==> src/rtl/divisor_arbitro_pkg.sv <==
// Shared constants and tag-pipeline types for the shared-divider arbiter.
package divisor_pkg;
    localparam int unsigned TAMANYO_DEF = 32;
    localparam int unsigned N_REQ_DEF   = 4;
    localparam int unsigned LAT         = TAMANYO_DEF + 1;

    typedef logic [$clog2(N_REQ_DEF)-1:0] tag_t;

    typedef struct packed {
        logic                   valid;
        tag_t                   tag;
        logic                   dz;
        logic [TAMANYO_DEF-1:0] num;
    } etapa_t;
endpackage

==> src/rtl/divisor_arbitro_if.sv <==
// Signal bundle between the clients, the pipelined divider and the arbiter.
interface divisor_arbitro_if #(
    parameter int unsigned tamanyo = divisor_pkg::TAMANYO_DEF,
    parameter int unsigned N_REQ   = divisor_pkg::N_REQ_DEF
);
    logic [N_REQ-1:0]         req_valid;
    logic [N_REQ-1:0]         req_ready;
    logic [N_REQ*tamanyo-1:0] req_num;
    logic [N_REQ*tamanyo-1:0] req_den;
    logic [N_REQ-1:0]         rsp_valid;
    logic [N_REQ-1:0]         rsp_ready;
    logic [N_REQ*tamanyo-1:0] rsp_coc;
    logic [N_REQ*tamanyo-1:0] rsp_res;
    logic [N_REQ-1:0]         rsp_dz;
    logic                     div_start;
    logic [tamanyo-1:0]       div_num;
    logic [tamanyo-1:0]       div_den;
    logic                     div_done;
    logic [tamanyo-1:0]       div_coc;
    logic [tamanyo-1:0]       div_res;
    logic                     err_sync;

    modport master (
        output req_valid, req_num, req_den, rsp_ready, div_done, div_coc, div_res,
        input  req_ready, rsp_valid, rsp_coc, rsp_res, rsp_dz,
               div_start, div_num, div_den, err_sync
    );

    modport slave (
        input  req_valid, req_num, req_den, rsp_ready, div_done, div_coc, div_res,
        output req_ready, rsp_valid, rsp_coc, rsp_res, rsp_dz,
               div_start, div_num, div_den, err_sync
    );
endinterface

==> src/rtl/divisor_arbitro_rr.sv <==
// Round-robin grant: first eligible requester at or after ptr, cyclically.
module arbitro_rr #(
    parameter int unsigned N_REQ = 4,
    localparam int unsigned PW   = $clog2(N_REQ)
) (
    input  logic [N_REQ-1:0] elig,
    input  logic [PW-1:0]    ptr,
    output logic [N_REQ-1:0] grant,
    output logic [PW-1:0]    grant_idx,
    output logic             hay,
    output logic [PW-1:0]    ptr_sig
);
    logic [PW-1:0] idx;

    always_comb begin
        grant     = '0;
        grant_idx = '0;
        hay       = 1'b0;
        idx       = '0;
        for (int unsigned i = 0; i < N_REQ; i++) begin
            idx = PW'((32'(ptr) + i) % N_REQ);
            if (!hay && elig[idx]) begin
                hay        = 1'b1;
                grant_idx  = idx;
                grant[idx] = 1'b1;
            end
        end
        ptr_sig = hay ? PW'((32'(grant_idx) + 1) % N_REQ) : ptr;
    end
endmodule

==> src/rtl/divisor_arbitro.sv <==
// Shares one pipelined signed divider among N_REQ requesters: round-robin issue,
// tag pipeline aligned to the divider latency, per-requester response holding registers.
module divisor_arbitro #(
    parameter int unsigned tamanyo = divisor_pkg::TAMANYO_DEF,
    parameter int unsigned N_REQ   = divisor_pkg::N_REQ_DEF,
    parameter int unsigned LAT     = tamanyo + 1
) (
    input logic              CLK,
    input logic              RSTa,
    divisor_arbitro_if.slave bus
);
    localparam int unsigned PW = $clog2(N_REQ);

    typedef struct packed {
        logic               valid;
        logic [PW-1:0]      tag;
        logic               dz;
        logic [tamanyo-1:0] num;
    } etapa_l_t;

    etapa_l_t           etapa [LAT];
    etapa_l_t           entrada;
    etapa_l_t           cola;
    logic [N_REQ-1:0]   busy, elig, grant, rsp_valid_q, rsp_dz_q;
    logic [tamanyo-1:0] coc_q [N_REQ];
    logic [tamanyo-1:0] res_q [N_REQ];
    logic [PW-1:0]      ptr, ptr_sig, g_idx;
    logic [tamanyo-1:0] num_g, den_g;
    logic               hay, err_q, llega, fallo;

    // Gated by RSTa so req_ready/div_start also read 0 while reset is held.
    assign elig = bus.req_valid & ~busy & {N_REQ{RSTa}};

    arbitro_rr #(.N_REQ(N_REQ)) u_rr (
        .elig      (elig),
        .ptr       (ptr),
        .grant     (grant),
        .grant_idx (g_idx),
        .hay       (hay),
        .ptr_sig   (ptr_sig)
    );

    always_comb begin
        num_g         = bus.req_num[32'(g_idx)*tamanyo +: tamanyo];
        den_g         = bus.req_den[32'(g_idx)*tamanyo +: tamanyo];
        entrada.valid = hay;
        entrada.tag   = g_idx;
        entrada.dz    = (den_g == '0);
        entrada.num   = num_g;
    end

    assign bus.req_ready = grant;
    assign bus.div_start = hay;
    assign bus.div_num   = hay ? num_g : '0;
    assign bus.div_den   = hay ? den_g : '0;

    assign cola  = etapa[LAT-1];
    assign llega = cola.valid & bus.div_done;
    assign fallo = cola.valid ^ bus.div_done;

    always_ff @(posedge CLK or negedge RSTa) begin
        if (!RSTa) begin
            for (int unsigned i = 0; i < LAT; i++) etapa[i] <= '0;
        end else begin
            etapa[0] <= entrada;
            for (int unsigned i = 1; i < LAT; i++) etapa[i] <= etapa[i-1];
        end
    end

    // Issue, consume and tail events never target the same requester in one cycle.
    always_ff @(posedge CLK or negedge RSTa) begin
        if (!RSTa) begin
            busy        <= '0;
            rsp_valid_q <= '0;
            rsp_dz_q    <= '0;
            ptr         <= '0;
            err_q       <= 1'b0;
            for (int unsigned k = 0; k < N_REQ; k++) begin
                coc_q[k] <= '0;
                res_q[k] <= '0;
            end
        end else begin
            ptr <= ptr_sig;
            if (fallo) err_q <= 1'b1;
            for (int unsigned k = 0; k < N_REQ; k++) begin
                if (grant[k]) busy[k] <= 1'b1;
                if (rsp_valid_q[k] && bus.rsp_ready[k]) begin
                    rsp_valid_q[k] <= 1'b0;
                    busy[k]        <= 1'b0;
                end
                if (cola.tag == PW'(k)) begin
                    if (fallo && cola.valid) busy[k] <= 1'b0;
                    if (llega) begin
                        rsp_valid_q[k] <= 1'b1;
                        rsp_dz_q[k]    <= cola.dz;
                        coc_q[k]       <= cola.dz ? '1 : bus.div_coc;
                        res_q[k]       <= cola.dz ? cola.num : bus.div_res;
                    end
                end
            end
        end
    end

    for (genvar k = 0; k < N_REQ; k++) begin : g_rsp
        assign bus.rsp_coc[k*tamanyo +: tamanyo] = coc_q[k];
        assign bus.rsp_res[k*tamanyo +: tamanyo] = res_q[k];
    end

    assign bus.rsp_valid = rsp_valid_q;
    assign bus.rsp_dz    = rsp_dz_q;
    assign bus.err_sync  = err_q;
endmodule

==> src/flat_wrapper.sv <==
// flat-port wrapper written by rule: the top's interface ports become plain ports
module divisor_arbitro_flat 
#(
    parameter int unsigned tamanyo = divisor_pkg::TAMANYO_DEF,
    parameter int unsigned N_REQ   = divisor_pkg::N_REQ_DEF,
    parameter int unsigned LAT     = tamanyo + 1
)
  (CLK, RSTa, bus_req_valid, bus_req_num, bus_req_den, bus_rsp_ready, bus_div_done, bus_div_coc, bus_div_res, bus_req_ready, bus_rsp_valid, bus_rsp_coc, bus_rsp_res, bus_rsp_dz, bus_div_start, bus_div_num, bus_div_den, bus_err_sync);
  divisor_arbitro_if #(.tamanyo(tamanyo), .N_REQ(N_REQ)) bus_i ();
  input logic CLK;
  input logic RSTa;
  input wire logic [$bits(bus_i.req_valid)-1:0] bus_req_valid;
  input wire logic [$bits(bus_i.req_num)-1:0] bus_req_num;
  input wire logic [$bits(bus_i.req_den)-1:0] bus_req_den;
  input wire logic [$bits(bus_i.rsp_ready)-1:0] bus_rsp_ready;
  input wire logic [$bits(bus_i.div_done)-1:0] bus_div_done;
  input wire logic [$bits(bus_i.div_coc)-1:0] bus_div_coc;
  input wire logic [$bits(bus_i.div_res)-1:0] bus_div_res;
  output wire logic [$bits(bus_i.req_ready)-1:0] bus_req_ready;
  output wire logic [$bits(bus_i.rsp_valid)-1:0] bus_rsp_valid;
  output wire logic [$bits(bus_i.rsp_coc)-1:0] bus_rsp_coc;
  output wire logic [$bits(bus_i.rsp_res)-1:0] bus_rsp_res;
  output wire logic [$bits(bus_i.rsp_dz)-1:0] bus_rsp_dz;
  output wire logic [$bits(bus_i.div_start)-1:0] bus_div_start;
  output wire logic [$bits(bus_i.div_num)-1:0] bus_div_num;
  output wire logic [$bits(bus_i.div_den)-1:0] bus_div_den;
  output wire logic [$bits(bus_i.err_sync)-1:0] bus_err_sync;
  assign bus_i.req_valid = bus_req_valid;
  assign bus_i.req_num = bus_req_num;
  assign bus_i.req_den = bus_req_den;
  assign bus_i.rsp_ready = bus_rsp_ready;
  assign bus_i.div_done = bus_div_done;
  assign bus_i.div_coc = bus_div_coc;
  assign bus_i.div_res = bus_div_res;
  assign bus_req_ready = bus_i.req_ready;
  assign bus_rsp_valid = bus_i.rsp_valid;
  assign bus_rsp_coc = bus_i.rsp_coc;
  assign bus_rsp_res = bus_i.rsp_res;
  assign bus_rsp_dz = bus_i.rsp_dz;
  assign bus_div_start = bus_i.div_start;
  assign bus_div_num = bus_i.div_num;
  assign bus_div_den = bus_i.div_den;
  assign bus_err_sync = bus_i.err_sync;
  divisor_arbitro #(.tamanyo(tamanyo), .N_REQ(N_REQ), .LAT(LAT)) u_core (.CLK(CLK), .RSTa(RSTa), .bus(bus_i));
endmodule
==> config.mk <==
export PLATFORM = ihp-sg13g2
export DESIGN_NAME = divisor_arbitro_flat
export DESIGN_NICKNAME = d
export VERILOG_FILES = /design/src/rtl/divisor_arbitro_pkg.sv /design/src/rtl/divisor_arbitro_if.sv /design/src/rtl/divisor_arbitro_rr.sv /design/src/rtl/divisor_arbitro.sv /design/src/flat_wrapper.sv
export SDC_FILE = /design/constraint.sdc
export NUM_CORES = 1
export LEC_CHECK = 0
export BUFFER_PORTS_ARGS = -buffer_cell sg13g2_buf_2
export CORE_UTILIZATION = 55
export CTS_BUF_LIST = sg13g2_buf_4
export CTS_CLUSTER_SIZE = 6
export DETAILED_ROUTE_END_ITERATION = 7
export HOLD_SLACK_MARGIN = 0.02
export PLACE_DENSITY = 0.82
export SYNTH_ARGS = -nofsm -noshare
export SYNTH_HDL_FRONTEND = slang
export SYNTH_SLANG_ARGS = --single-unit
export TNS_END_PERCENT = 100
==> constraint.sdc <==
create_clock -name CLK -period 2.4 [get_ports CLK]
set_input_delay 0.48 -clock CLK [delete_from_list [all_inputs] [get_ports CLK]]
set_output_delay 0.48 -clock CLK [all_outputs]
set_load 0.01 [all_outputs]
[After elaboration in Yosys (flattened, before gate mapping)]
Index checks and enable logic that the tools add are counted.
Word-level totals
  input port bits: 331
  word-level logic and storage cells: 254
  flip-flop bits (word level): 1459
  output and inout port bits: 334
Operators by class
  bitwise operators: 8
  mux-type cells: 60
  $add $sub $neg: 4
  eq/ne operators: 3
  shift-type cells: 2
  $lt $le $gt $ge: 8
  reductions and logical operators: 21
Operator list (count)
  indexed part select 128 x 8 -> 32 bit: 2
  two-way mux 32 bit: 4
  two-way mux 1 bit: 40
  logical NOT 32 bit: 1
  two-way mux 4 bit: 4
  logical AND 1 bit: 12
  < comparator 2 x 3 -> 1 bit, second input constant: 4
  OR 4 bit: 3
  bitwise AND 4 bit: 2
  binary-select mux 1 bit (select 2 bit): 4
  demux 1 bit (select 2 bit): 4
  >= comparator 2 x 1 -> 1 bit, second input constant: 4
  two-way mux 2 bit: 4
  AND reduction 2 bit: 4
  adder 2 x 1 -> 2 bit, second input constant: 2
  adder 2 bit, second input constant: 2
  == test 2 bit, second input constant: 2
  inverter 4 bit: 1
  logical NOT 1 bit: 3
  == test 2 x 1 -> 1 bit, second input constant: 1
  logical NOT 2 bit: 1
  bitwise AND 1 bit: 1
  bitwise XOR 1 bit: 1

[Logic depth before layout (Yosys ltp)]
Gate-level depths: netlist of the first run.
  word-level depth: 19
  depth in mapped cells: 12
  mapped depth without buffers: 8

[Modules after synthesis]
Synthesis of the first run repeated with hierarchy kept, for this count alone.
Second synthesis, totals
  cells, all modules: 2380
  area total of the unflattened synthesis: 81662.5 µm²
Modules (own cells, without submodules)
  divisor_arbitro: area an instance 81247.0 µm², instances 1, cells an instance 2338, sequential area each 71474.7 µm²
  arbitro_rr: area an instance 415.5 µm², instances 1, cells an instance 42, sequential area each 0.0 µm²

[Least setup slack after synthesis of the first run]
Ideal clock, no wire load.
  path type: input port to output port
  start point: in RSTa
  end point: out bus_div_num[10]
  arrival time: 1.665 ns
  setup slack: 0.255 ns
  stages on the path: 11
  buffers on the path: 5
  required time: 1.920 ns
  path through: nand3b_1 > buf_8 > o21ai_1 > a21o_1 > a21o_1 > buf_4 > buf_16 > buf_16 > buf_8 > mux4_1 > and2_1
RTL lines
  from (decl): RTL line flat_wrapper.sv:11  | input logic RSTa;
  to (decl): RTL line flat_wrapper.sv:25  | output wire logic [$bits(bus_i.div_num)-1:0] bus_div_num;

[Final worst setup path of the first run]
  start point: reg u_core.busy[0]
  end point: out bus_div_den[17]
On the way
  word-level cells in the longest chain between the ends: 17
  elaborated cells between the ends (all ways): 27
RTL lines
  from (decl): RTL line divisor_arbitro.sv:24  | logic [N_REQ-1:0] busy, elig, grant, rsp_valid_q, rsp_dz_q;
  from (signal assigned): RTL line divisor_arbitro.sv:73  | busy <= '0;
  from (signal, indexed assignment): RTL line divisor_arbitro.sv:86  | if (grant[k]) busy[k] <= 1'b1;
  from (signal, indexed assignment): RTL line divisor_arbitro.sv:89  | busy[k] <= 1'b0;
  inverter 4 bit (*): RTL line divisor_arbitro.sv:32  | assign elig = bus.req_valid & ~busy & {N_REQ{RSTa}};
  bitwise AND 4 bit (*) (2 in a row): RTL line divisor_arbitro.sv:32
  binary-select mux 1 bit (select 2 bit): RTL line divisor_arbitro_rr.sv:22  | if (!hay && elig[idx]) begin
  two-way mux 1 bit (implied by the code): RTL line divisor_arbitro_rr.sv:22
  two-way mux 1 bit: RTL line divisor_arbitro_rr.sv:22
  logical NOT 1 bit: RTL line divisor_arbitro_rr.sv:22
  logical AND 1 bit: RTL line divisor_arbitro_rr.sv:22
  two-way mux 1 bit: RTL line divisor_arbitro_rr.sv:22
  logical NOT 1 bit: RTL line divisor_arbitro_rr.sv:22
  logical AND 1 bit: RTL line divisor_arbitro_rr.sv:22
  two-way mux 1 bit: RTL line divisor_arbitro_rr.sv:22
  logical NOT 1 bit: RTL line divisor_arbitro_rr.sv:22
  logical AND 1 bit: RTL line divisor_arbitro_rr.sv:22
  two-way mux 2 bit: RTL line divisor_arbitro_rr.sv:22
  indexed part select 128 x 8 -> 32 bit: RTL line divisor_arbitro.sv:45  | den_g = bus.req_den[32'(g_idx)*tamanyo +: tamanyo];
  two-way mux 32 bit (*): RTL line divisor_arbitro.sv:55  | assign bus.div_den = hay ? den_g : '0;
  to (decl): RTL line flat_wrapper.sv:26  | output wire logic [$bits(bus_i.div_den)-1:0] bus_div_den;
Every way passes the cells marked *; elsewhere a longest branch is shown, timed or not. The select of a mux whose other input is x is not followed.

==> results.py, run 1 <==
metrics = {
    "die": {
        "start_util_pct": 55.51,
        "chipHeight_um": 419.7,
        "rows": 101,
        "die_area_mm2": 0.1761,
        "chipWidth_um": 419.7,
        "io_pins": 665,
        "coreArea_mm2": 0.1466,
        "tap_cells": 0,
    },
    "yosys": {
        "netlist_area_mm2": 0.08138,
        "synth_top_area_share_pct": 87.83,
        "synth.distinct_cells": 25,
        "syn_inst": 2376,
        "synth_seq_cells": 1459,
        "yosysTopAreaCell": "dfrbpq_1",
        "ys.flop_type": "dfrbpq_1",
        "seq_area_frac_synth_pct": 87.83,
        "syn_area_per_cell_um2": 34.25,
        "ys_top_cells_by_area": "dfrbpq_1 (88%), mux4_1 (3.0%), a21oi_1 (1.8%), nor2_1 (1.5%), o21ai_1 (1.5%)",
        "ys_top_cells_by_count": "dfrbpq_1 (1459), nor2_1 (170), a21oi_1 (163)",
        "synth_most_common_cell": "dfrbpq_1",
        "ys_warn_count": 1,
        "synthesis.nets": 2707,
    },
    "worst_setup_path": {
        "crit_chain": "nand3b_1 > o21ai_1 > a21o_1 > a21o_2 > buf_16 > buf_16 > buf_16 > mux4_1 > and2_1 > buf_2",
        "cp_slowest_cell": "mux4_1",
        "r2r_end": "u_core.etapa[1184]",
        "cpMostUsedCell": "buf_16",
        "r2r_cells": 14,
        "regToRegSetupSlack_ps": 330,
        "crit_buf_inv": 4,
        "critPathLaunchType": "flop",
        "criticalPathCategory": "reg -> out",
        "crit_path_end_kind": "primary output",
        "reg2reg_from": "u_core.busy[0]",
        "crit_required_ps": 1920,
        "cpPeakStageDelay_ps": 260,
        "arrival_ps": 2100,
        "worstPathMaxFanout": 8,
        "path_delay_family": "compound AO/OA/AOI/OAI gates",
    },
    "placement": {
        "io_buffer_count": 664,
        "dp_hpwl_um": 94120,
        "place_inst": 3377,
        "dp_slack_ps": -198.2,
        "post_dp_cell_area_mm2": 0.08994,
        "gp_congestion": 0.6828,
    },
    "timing": {
        "final_hold_viol_count": 0,
        "rsz0062_at_grt": "true",
        "relSlewSlack_pct": 84.53,
        "tightest_slew_ps": 387.8,
        "fin_ws_ps": -183.0,
        "timing.fmax_mhz": 387.2,
        "skew_ps": 21.53,
        "min_period_over_period_pct": 107.6,
        "hold_ws_ps": 126.7,
        "timing.final.crit_period_ps": 2583,
        "setup_viol": 64,
        "drv_fanout": 1,
        "final-max-slew-violation-count": 0,
    },
    "routing": {
        "drcViolationCount": 0,
        "routedWlPerCell_um": 34.16,
        "wl_metal2_um": 64610,
        "ant_nets": 0,
        "routed_wl_um": 129600,
        "vias_per_cell": 6.125,
        "detailroute.wirelength.metal3_um": 59980,
        "dr_wl_metal4_um": 4817,
        "drtIter0Drc": 1182,
        "vias": 23233,
        "first_pass_iters": 5,
    },
    "finish": {
        "fin_area_mm2": 0.09601,
        "layout.nets": 4104,
        "synthToLayoutAreaGrowth_pct": 17.98,
        "layout-drive-gt1-share_pct": 28.37,
        "fill_cells": 5721,
        "finalNonFillerCells": 3793,
        "antenna_cells": 0,
    },
    "grt": {
        "grt_pass1_vias": 24747,
        "grt_usage_pct": 9.150,
        "grt_max_degree": 17,
        "grt_first_pass_wirelength_um": 191600,
        "grt.busiest_layer": "Metal2",
        "metal4_usage_pct": 0.4701,
        "overflow": 0,
        "antenna_found_initial": 0,
        "metal3_usage_pct": 15.24,
        "grtUsagemetal2_pct": 21.44,
    },
    "pwr": {
        "peakVddDrop_mv": 7.092,
        "leakage_nw": 3983,
        "pwr_density_cell_mw_per_mm2": 613.5,
    },
    "hold_path": {
        "hold_end": "u_core.bus.rsp_coc[86]",
        "hold_depth": 3,
        "hp-class": "in -> reg",
        "min_from": "bus_div_coc[22]",
    },
    "clock_network": {
        "cts_root_buf": "buf_4",
        "cts_buffers": 326,
        "cts_sinks": 1459,
        "clk_latency_ps": 610,
        "cts_max_level": 6,
        "clock_path_buffers": 4,
        "cts.clk_slew.worst_paths_ps": 40,
        "tritoncts": "built",
    },
    "flow_run": {
        "cap_violations": 0,
    },
    "status": {
        "outcome": "finished, violations left",
        "violations": "max-fanout violations, negative setup slack",
    },
}
-- what timing repair did --
item,in CTS,in global routing
pin swaps,6,7
hold buffers,4,3
resized for setup,27,30
endpoints found under the hold margin,6,2
setup buffers,27,36
endpoints found under the setup margin,64,65
-- registers in the layout, indices dropped and copies added, names as in the netlist, 2 cells and up --
name                  flops
u_core.bus.rsp_coc      128
u_core.etapa           1152
u_core.bus.rsp_valid      4
u_core.cola              36
u_core.ptr                2
u_core.bus.rsp_res      128
u_core.busy               4
u_core.bus.rsp_dz         4
-- power breakdown --
part           internal [mW]  switching (mW)
clock                   5.16            5.19
sequential              41.3            1.40
combinational           2.84            2.96
-- cells by family (layout without fill, tap and decap cells) --
family	after synthesis	in the layout	share of synthesized area (%)
AOI/OAI and AO/OA	310	310	3.525
buffers and inverters	106	1523	1.255
DFF	1459	1459	87.83
muxes	68	68	3.086
and+or+nand+nor	433	433	4.303
-- area by class of cell --
| cell class | instances | area [µm²] | area share (%) |
|---|---|---|---|
| Clock buffer | 337 | 4892 | 5.095 |
| Clock inverter | 11 | 59.88 | 0.06236 |
| Inverter | 6 | 38.10 | 0.03969 |
| Multi-Input combinational cell | 811 | 8892 | 9.262 |
| Sequential cell | 1459 | 71480 | 74.45 |
| Timing Repair Buffer | 1169 | 10650 | 11.09 |
-- layer usage --
layer | part of all wire [%] | vias to the layer above
Metal3 | 46 | 511
Metal4 | 3.7 | 16
Metal5 | 0.11 | -
Metal2 | 50 | 10639
Metal1 | - | 12067
-- worst register-to-register path: cells and delay by family, from the launching register on --
kind / cells / stage delay (ps)
muxes: 1 / 250
and+or+nand+nor: 4 / 580
DFF: 1 / 190
buffers and inverters: 6 / 520
AOI/OAI and AO/OA: 3 / 410
-- worst max path at each step --
stage | startpoint | end | slack, ps | cells after the start
2_1_floorplan | RSTa | bus_div_num[10] | 260 | 11
3_3_place_gp | RSTa | bus_div_den[3] | -150 | 10
3_5_place_dp | RSTa | bus_div_den[30] | -200 | 13
4_1_cts | u_core.busy[2] | bus_div_num[19] | -230 | 11
5_1_grt | u_core.busy[0] | bus_div_den[17] | -410 | 10
6_report | u_core.busy[0] | bus_div_den[17] | -180 | 10
-- stage by stage --
step	utilization, %	power (mW)	setup TNS [ps]
after floorplan	-	44.87	0
after global placement	61.34	48.00	-4034
after detailed placement	61.35	48.42	-9589
after CTS	65.11	58.81	-12950
after global routing	65.49	60.75	-23110
final	65.49	58.90	-8106
-- cells in the final DEF, fill, tap and decap left out, types with 8 or more instances in the layout --
| cell type | instances |
|---|---|
| a21oi_1 | 162 |
| and2_1 | 66 |
| buf_1 | 438 |
| buf_16 | 14 |
| buf_2 | 689 |
| buf_4 | 340 |
| buf_8 | 18 |
| dfrbpq_1 | 1456 |
| inv_1 | 16 |
| mux4_1 | 64 |
| nand2_1 | 133 |
| nand2b_1 | 8 |
| nor2_1 | 169 |
| nor2b_1 | 38 |
| nor4_2 | 8 |
| o21ai_1 | 134 |
(Power assumes the default switching activity.)
==> run 2, diff against run 1 <==
==> constraint.sdc (replaced) <==
create_clock -name CLK -period 2.4 [get_ports CLK]
set_input_delay 0.24 -clock CLK [delete_from_list [all_inputs] [get_ports CLK]]
set_output_delay 0.24 -clock CLK [all_outputs]
set_load 0.01 [all_outputs]
==> results.py, run 2 (synthesis results as in run 1) <==
metrics = {
    "worst_setup_path": {
        "worstPathMaxFanout": 6,
        "path_delay_family": "buffers and inverters",
        "crit_path_end_kind": "flop",
        "arrival_ps": 3290,
        "cp_slowest_cell": "a221oi_1",
        "criticalPathCategory": "reg -> reg",
        "crit_required_ps": 2890,
        "cpPeakStageDelay_ps": 430,
        "crit_buf_inv": 19,
        "cpMostUsedCell": "buf_1",
        "critPathLaunchType": "flop",
        "crit_chain": "nand3b_1 > buf_2 > nand2b_1 > a21oi_1 > a221oi_1 > buf_8 > buf_16 > buf_8 > mux4_1 > buf_2 > buf_2 > buf_1 > buf_1 > buf_1 > buf_1 > buf_1 > buf_1 > buf_1 > buf_1 > buf_1 > buf_1 > buf_1 > buf_1 > buf_1",
    },
    "pwr": {
        "p_total_mw": 59.74,
        "seqPwrFrac_pct": 71.8,
        "leakage_nw": 3890,
        "intPower_mw": 49.61,
        "p_clk_share_pct": 17.5,
        "p_comb_share_pct": 10.7,
        "peakVddDrop_mv": 5.644,
        "swShare_pct": 16.96,
        "p_sw_mw": 10.13,
        "pwr_density_cell_mw_per_mm2": 603.6,
    },
    "clock_network": {
        "cts.clk_slew.worst_paths_ps": 50,
        "clock_path_buffers": 4,
        "cts_sinks": 1459,
        "cts_max_level": 6,
        "clk_latency_ps": 620,
        "cts_root_buf": "buf_4",
        "tritoncts": "built",
        "cts_buffers": 327,
    },
    "placement": {
        "gp_congestion": 0.6751,
        "io_buffer_count": 664,
        "dp_hpwl_um": 94230,
    },
    "hold_path": {
        "hp-class": "in -> reg",
    },
    "grt": {
        "grt_first_pass_wirelength_um": 211100,
        "metal4_usage_pct": 1.073,
        "antenna_found_initial": 0,
        "metal3_usage_pct": 16.24,
        "grt.busiest_layer": "Metal2",
        "grt_pass1_vias": 26239,
        "grt_max_degree": 17,
        "overflow": 0,
        "grt_usage_pct": 10.16,
        "grtUsagemetal2_pct": 24.09,
    },
    "finish": {
        "layout-drive-gt1-share_pct": 27.06,
        "multi_input_area_mm2": 0.008900,
        "final_cell_mix": "dfrbpq_1 (1456), buf_2 (685), buf_1 (448)",
        "fill_cells": 5384,
        "regMostFlops": "u_core.etapa",
        "antenna_cells": 0,
        "synthToLayoutAreaGrowth_pct": 21.62,
        "layout.nets": 4301,
        "largest_reg_flops": 1152,
        "layout_commonest_cell": "dfrbpq_1",
        "ff_latch_area_mm2": 0.07148,
    },
    "routing": {
        "routed_wl_um": 150700,
        "ant_nets": 0,
        "drcViolationCount": 0,
        "drtIter0Drc": 1587,
        "vias": 25649,
        "vias_per_cell": 6.427,
        "routedWlPerCell_um": 37.77,
        "first_pass_iters": 5,
    },
    "timing": {
        "fin_ws_ps": -400.8,
        "final-max-slew-violation-count": 0,
        "setup_viol": 66,
        "skew_ps": 30.84,
        "rsz0062_at_grt": "true",
        "timing.final.crit_period_ps": 2801,
        "hold_ws_ps": 121.5,
        "tightest_slew_ps": 661.4,
        "final_hold_viol_count": 0,
        "min_period_over_period_pct": 116.7,
        "relSlewSlack_pct": 73.62,
        "timing.fmax_mhz": 357.0,
        "drv_fanout": 1,
    },
    "die": {
        "chipWidth_um": 419.7,
        "coreArea_mm2": 0.1466,
        "start_util_pct": 55.51,
        "io_pins": 665,
        "die_area_mm2": 0.1761,
        "tap_cells": 0,
        "chipHeight_um": 419.7,
        "rows": 101,
    },
    "status": {
        "violations": "max-fanout violations, negative setup slack",
        "outcome": "finished, violations left",
    },
    "flow_run": {
        "cap_violations": 0,
    },
}
run 2: per-layer routing:
layer	vias to the layer above	wire length, µm
Metal5	-	317
Metal4	40	10290
Metal3	1059	65460
Metal2	12085	74660
Metal1	12465	-
run 2: worst reg2reg max path, stage delays in order, from the launching register on:
cell and delay, ps:
dfrbpq_2 210, nand3b_1 120, buf_2 120, nand2b_1 90, a21oi_1 70, a221oi_1 430, buf_8 250, buf_16 110
buf_8 80, mux4_1 160, buf_2 100, buf_2 70, buf_1 70, buf_1 60, buf_1 60, buf_1 70
buf_1 70, buf_1 70, buf_1 60, buf_1 60, buf_1 60, buf_1 60, buf_1 70, buf_1 80
buf_1 70
run 2: final cells by class:
class                           count  area share (%)
Clock buffer                      337           4.942
Clock inverter                     13         0.08066
Inverter                            6         0.03850
Multi-Input combinational cell    811           8.992
Sequential cell                  1459           72.22
Timing Repair Buffer             1365           13.73
run 2: path summary, 6_finish.rpt:
kind / from / slack [ps] / cells after the start / end
worst min register to register: u_core.etapa[90] / 170 / 0 / u_core.etapa[54]
worst min-delay path: bus_req_den[33] / 120 / 6 / u_core.etapa[1184]
worst max register to register: u_core.busy[0] / -400 / 24 / u_core.etapa[1165]
max in group asynchronous: RSTa / 730 / 9 / u_core.bus.rsp_res[61]
worst max-delay path: u_core.busy[0] / -400 / 24 / u_core.etapa[1165]
min in group asynchronous: RSTa / 200 / 2 / u_core.busy[0]
run 2: what timing repair did:
item | 4_1_cts | 5_1_grt
setup endpoints to repair | 64 | 66
hold buffers | 183 | 15
pin swaps | 11 | 14
endpoints found under the hold margin | 294 | 1
setup buffers | 62 | 46
resized for setup | 54 | 29
run 2: metrics by stage:
step	util (%)	cells	instance area (µm²)	setup slack, ps	setup TNS (ps)
6_report	67.51	3991	98980	-400.8	-18320
5_1_grt	67.51	3991	98980	-576.8	-30950
4_1_cts	67.04	3935	98280	-255.9	-14190
3_5_place_dp	61.02	3340	89460	-183.4	-2104
3_3_place_gp	61.02	3340	89460	-133.5	-1159
2_1_floorplan	-	2376	81380	718.4	0
run 2: power groups by stage:
stage	Clock (mW)	Combinational, mW	Sequential (mW)
finish	10.4	6.39	42.9
global route	11.5	6.73	43.2
CTS	10.5	5.79	42.9
detailed placement	0	5.14	43.2
global placement	0	4.97	42.9
floorplan	0	2.09	42.8
==> run 3, diff against run 2 <==
- BUFFER_PORTS_ARGS: -buffer_cell sg13g2_buf_2 -> -buffer_cell sg13g2_buf_4
==> results.py, run 3 (synthesis results as in run 1) <==
metrics = {
    "status": {
        "outcome": "finished, violations left",
        "violations": "max-fanout violations, negative setup slack",
    },
    "worst_setup_path": {
        "cp_slowest_cell": "nand3b_1",
        "critPathLaunchType": "flop",
        "cpMostUsedCell": "buf_16",
        "cpPeakStageDelay_ps": 260,
        "arrival_ps": 2240,
        "worstPathMaxFanout": 7,
        "crit_required_ps": 2160,
        "regToRegSetupSlack_ps": -40,
        "r2r_end": "u_core.etapa[1184]",
        "cp.depth": 9,
        "r2r_cells": 13,
        "criticalPathCategory": "reg -> out",
        "crit_chain": "nand3b_1 > a21o_1 > a21o_2 > buf_8 > buf_16 > buf_16 > mux4_1 > and2_2 > buf_4",
        "path_delay_family": "simple AND/OR/NAND/NOR gates",
        "reg2reg_from": "u_core.busy[0]",
        "crit_path_end_kind": "primary output",
        "crit_buf_inv": 4,
    },
    "grt": {
        "grt_max_degree": 17,
        "grt_first_pass_wirelength_um": 213400,
        "grt_usage_pct": 10.29,
        "antenna_found_initial": 0,
        "grt_pass1_vias": 26132,
        "overflow": 0,
    },
    "routing": {
        "drtIter0Drc": 1634,
        "vias_per_cell": 6.383,
        "routed_wl_um": 146200,
        "first_pass_iters": 5,
        "ant_nets": 0,
        "vias": 24918,
        "routedWlPerCell_um": 37.46,
        "drcViolationCount": 0,
    },
    "timing": {
        "final_hold_viol_count": 0,
        "final-max-slew-violation-count": 0,
        "timing.final.crit_period_ps": 2483,
        "skew_ps": 31.39,
        "setup_viol": 50,
        "min_period_over_period_pct": 103.5,
        "timing.fmax_mhz": 402.8,
        "relSlewSlack_pct": 86.54,
        "fin_setup_tns_ps": -1370,
        "tightest_slew_ps": 337.4,
        "fin_ws_ps": -82.87,
        "drv_fanout": 1,
        "rsz0062_at_grt": "true",
    },
    "pwr": {
        "seqPwrFrac_pct": 71.0,
        "pwr_density_cell_mw_per_mm2": 595.8,
        "p_clk_share_pct": 17.2,
        "swShare_pct": 16.61,
        "leakage_nw": 3825,
        "peakVddDrop_mv": 6.092,
        "p_comb_share_pct": 11.9,
        "intPower_mw": 50.46,
        "p_sw_mw": 10.06,
    },
    "clock_network": {
        "cts_max_level": 6,
        "tritoncts": "built",
        "cts_sinks": 1459,
        "cts_root_buf": "buf_4",
        "cts_buffers": 328,
        "cts.clk_slew.worst_paths_ps": 40,
        "clock_path_buffers": 4,
        "clk_latency_ps": 630,
    },
    "placement": {
        "dp_hpwl_um": 100200,
        "gp_congestion": 0.6704,
        "io_buffer_count": 664,
        "post_dp_cell_area_mm2": 0.09302,
    },
    "die": {
        "die_area_mm2": 0.1761,
        "chipWidth_um": 419.7,
        "coreArea_mm2": 0.1466,
        "start_util_pct": 55.51,
        "rows": 101,
        "tap_cells": 0,
        "io_pins": 665,
        "chipHeight_um": 419.7,
    },
    "finish": {
        "layout-drive-gt1-share_pct": 27.38,
        "final_cell_mix": "dfrbpq_1 (1458), buf_4 (1004), buf_1 (412)",
        "layout_commonest_cell": "dfrbpq_1",
        "antenna_cells": 0,
        "largest_reg_flops": 1152,
        "fin_area_mm2": 0.1016,
        "regMostFlops": "u_core.etapa",
        "synthToLayoutAreaGrowth_pct": 24.82,
        "layout.nets": 4212,
        "fill_cells": 5134,
    },
    "hold_path": {
        "hp-class": "in -> async",
    },
    "flow_run": {
        "cap_violations": 0,
    },
}
run 3: changes by cell type in the layout (fill, tap and decap cells not counted), moves of 2 or more:
cell	before	now
buf_1	448	412
buf_16	6	9
buf_2	685	14
buf_4	342	1004
buf_8	23	20
dfrbpq_1	1456	1458
dfrbpq_2	3	1
dlygate4sd3_1	198	152
inv_2	2	4
run 3: worst max path at each step:
stage / from / end / slack [ps]
floorplan: RSTa / u_core.etapa[1184] / 720
global placement: RSTa / u_core.etapa[1184] / 60
detailed placement: RSTa / u_core.etapa[1184] / -10
CTS: u_core.busy[0] / bus_div_num[4] / -100
global route: u_core.busy[0] / bus_div_num[3] / -320
finish: u_core.busy[2] / bus_div_den[30] / -80
run 3: stage by stage:
stage	instances	power [mW]	hold WS [ps]	setup slack, ps	util [%]
2_1_floorplan	2376	44.87	183.6	718.4	-
3_3_place_gp	3331	48.96	183.7	55.34	63.45
3_5_place_dp	3331	49.45	184.2	-9.593	63.45
4_1_cts	3874	60.26	24.38	-101.6	69.05
5_1_grt	3904	62.29	42.18	-318.7	69.29
6_report	3904	60.52	126.9	-82.87	69.29
run 3: cell type report:
| cell class | count | area (µm²) | area share [%] |
|---|---|---|---|
| inverter | 6 | 38.10 | 0.03751 |
| clock buffer | 337 | 4892 | 4.816 |
| clock inverter | 16 | 99.79 | 0.09824 |
| timing repair buffer | 1275 | 16180 | 15.92 |
| multi-input combinational | 811 | 8894 | 8.756 |
| sequential | 1459 | 71480 | 70.37 |
run 3: timing repair:
action | 4_1_cts | 5_1_grt
hold buffers | 145 | 8
setup buffers | 45 | 23
pin swaps | 9 | 9
setup endpoints to repair | 64 | 65
gates resized for setup | 63 | 15
endpoints found under the hold margin | 293 | 6
run 3: power groups by stage:
stage | Sequential, mW | Clock, mW | Combinational (mW)
finish | 42.9 | 10.4 | 7.19
global route | 43.3 | 11.4 | 7.57
CTS | 42.9 | 10.5 | 6.85
detailed placement | 43.3 | 0 | 6.19
global placement | 43.0 | 0 | 5.97
floorplan | 42.8 | 0 | 2.09
run 3: layer usage:
| metal | global-route usage (%) | vias up | wire (µm) |
|---|---|---|---|
| Metal1 | - | 12264 | - |
| Metal2 | 24.43 | 11724 | 72200 |
| Metal4 | 0.5717 | 41 | 6848 |
| Metal5 | 0 | - | 314 |
| Metal3 | 16.86 | 889 | 66870 |
run 3: worst register-to-register path, stage delays in order (launching register included):
cell           delay, ps
dfrbpq_2             190
nand3b_1             150
buf_2                130
o21ai_1              110
and2_1               120
a21o_2               140
buf_8                130
buf_1                 90
buf_8                100
mux4_1               260
dlygate4sd3_1        410
nor4_2               140
nand4_1              190
nor2_1               130
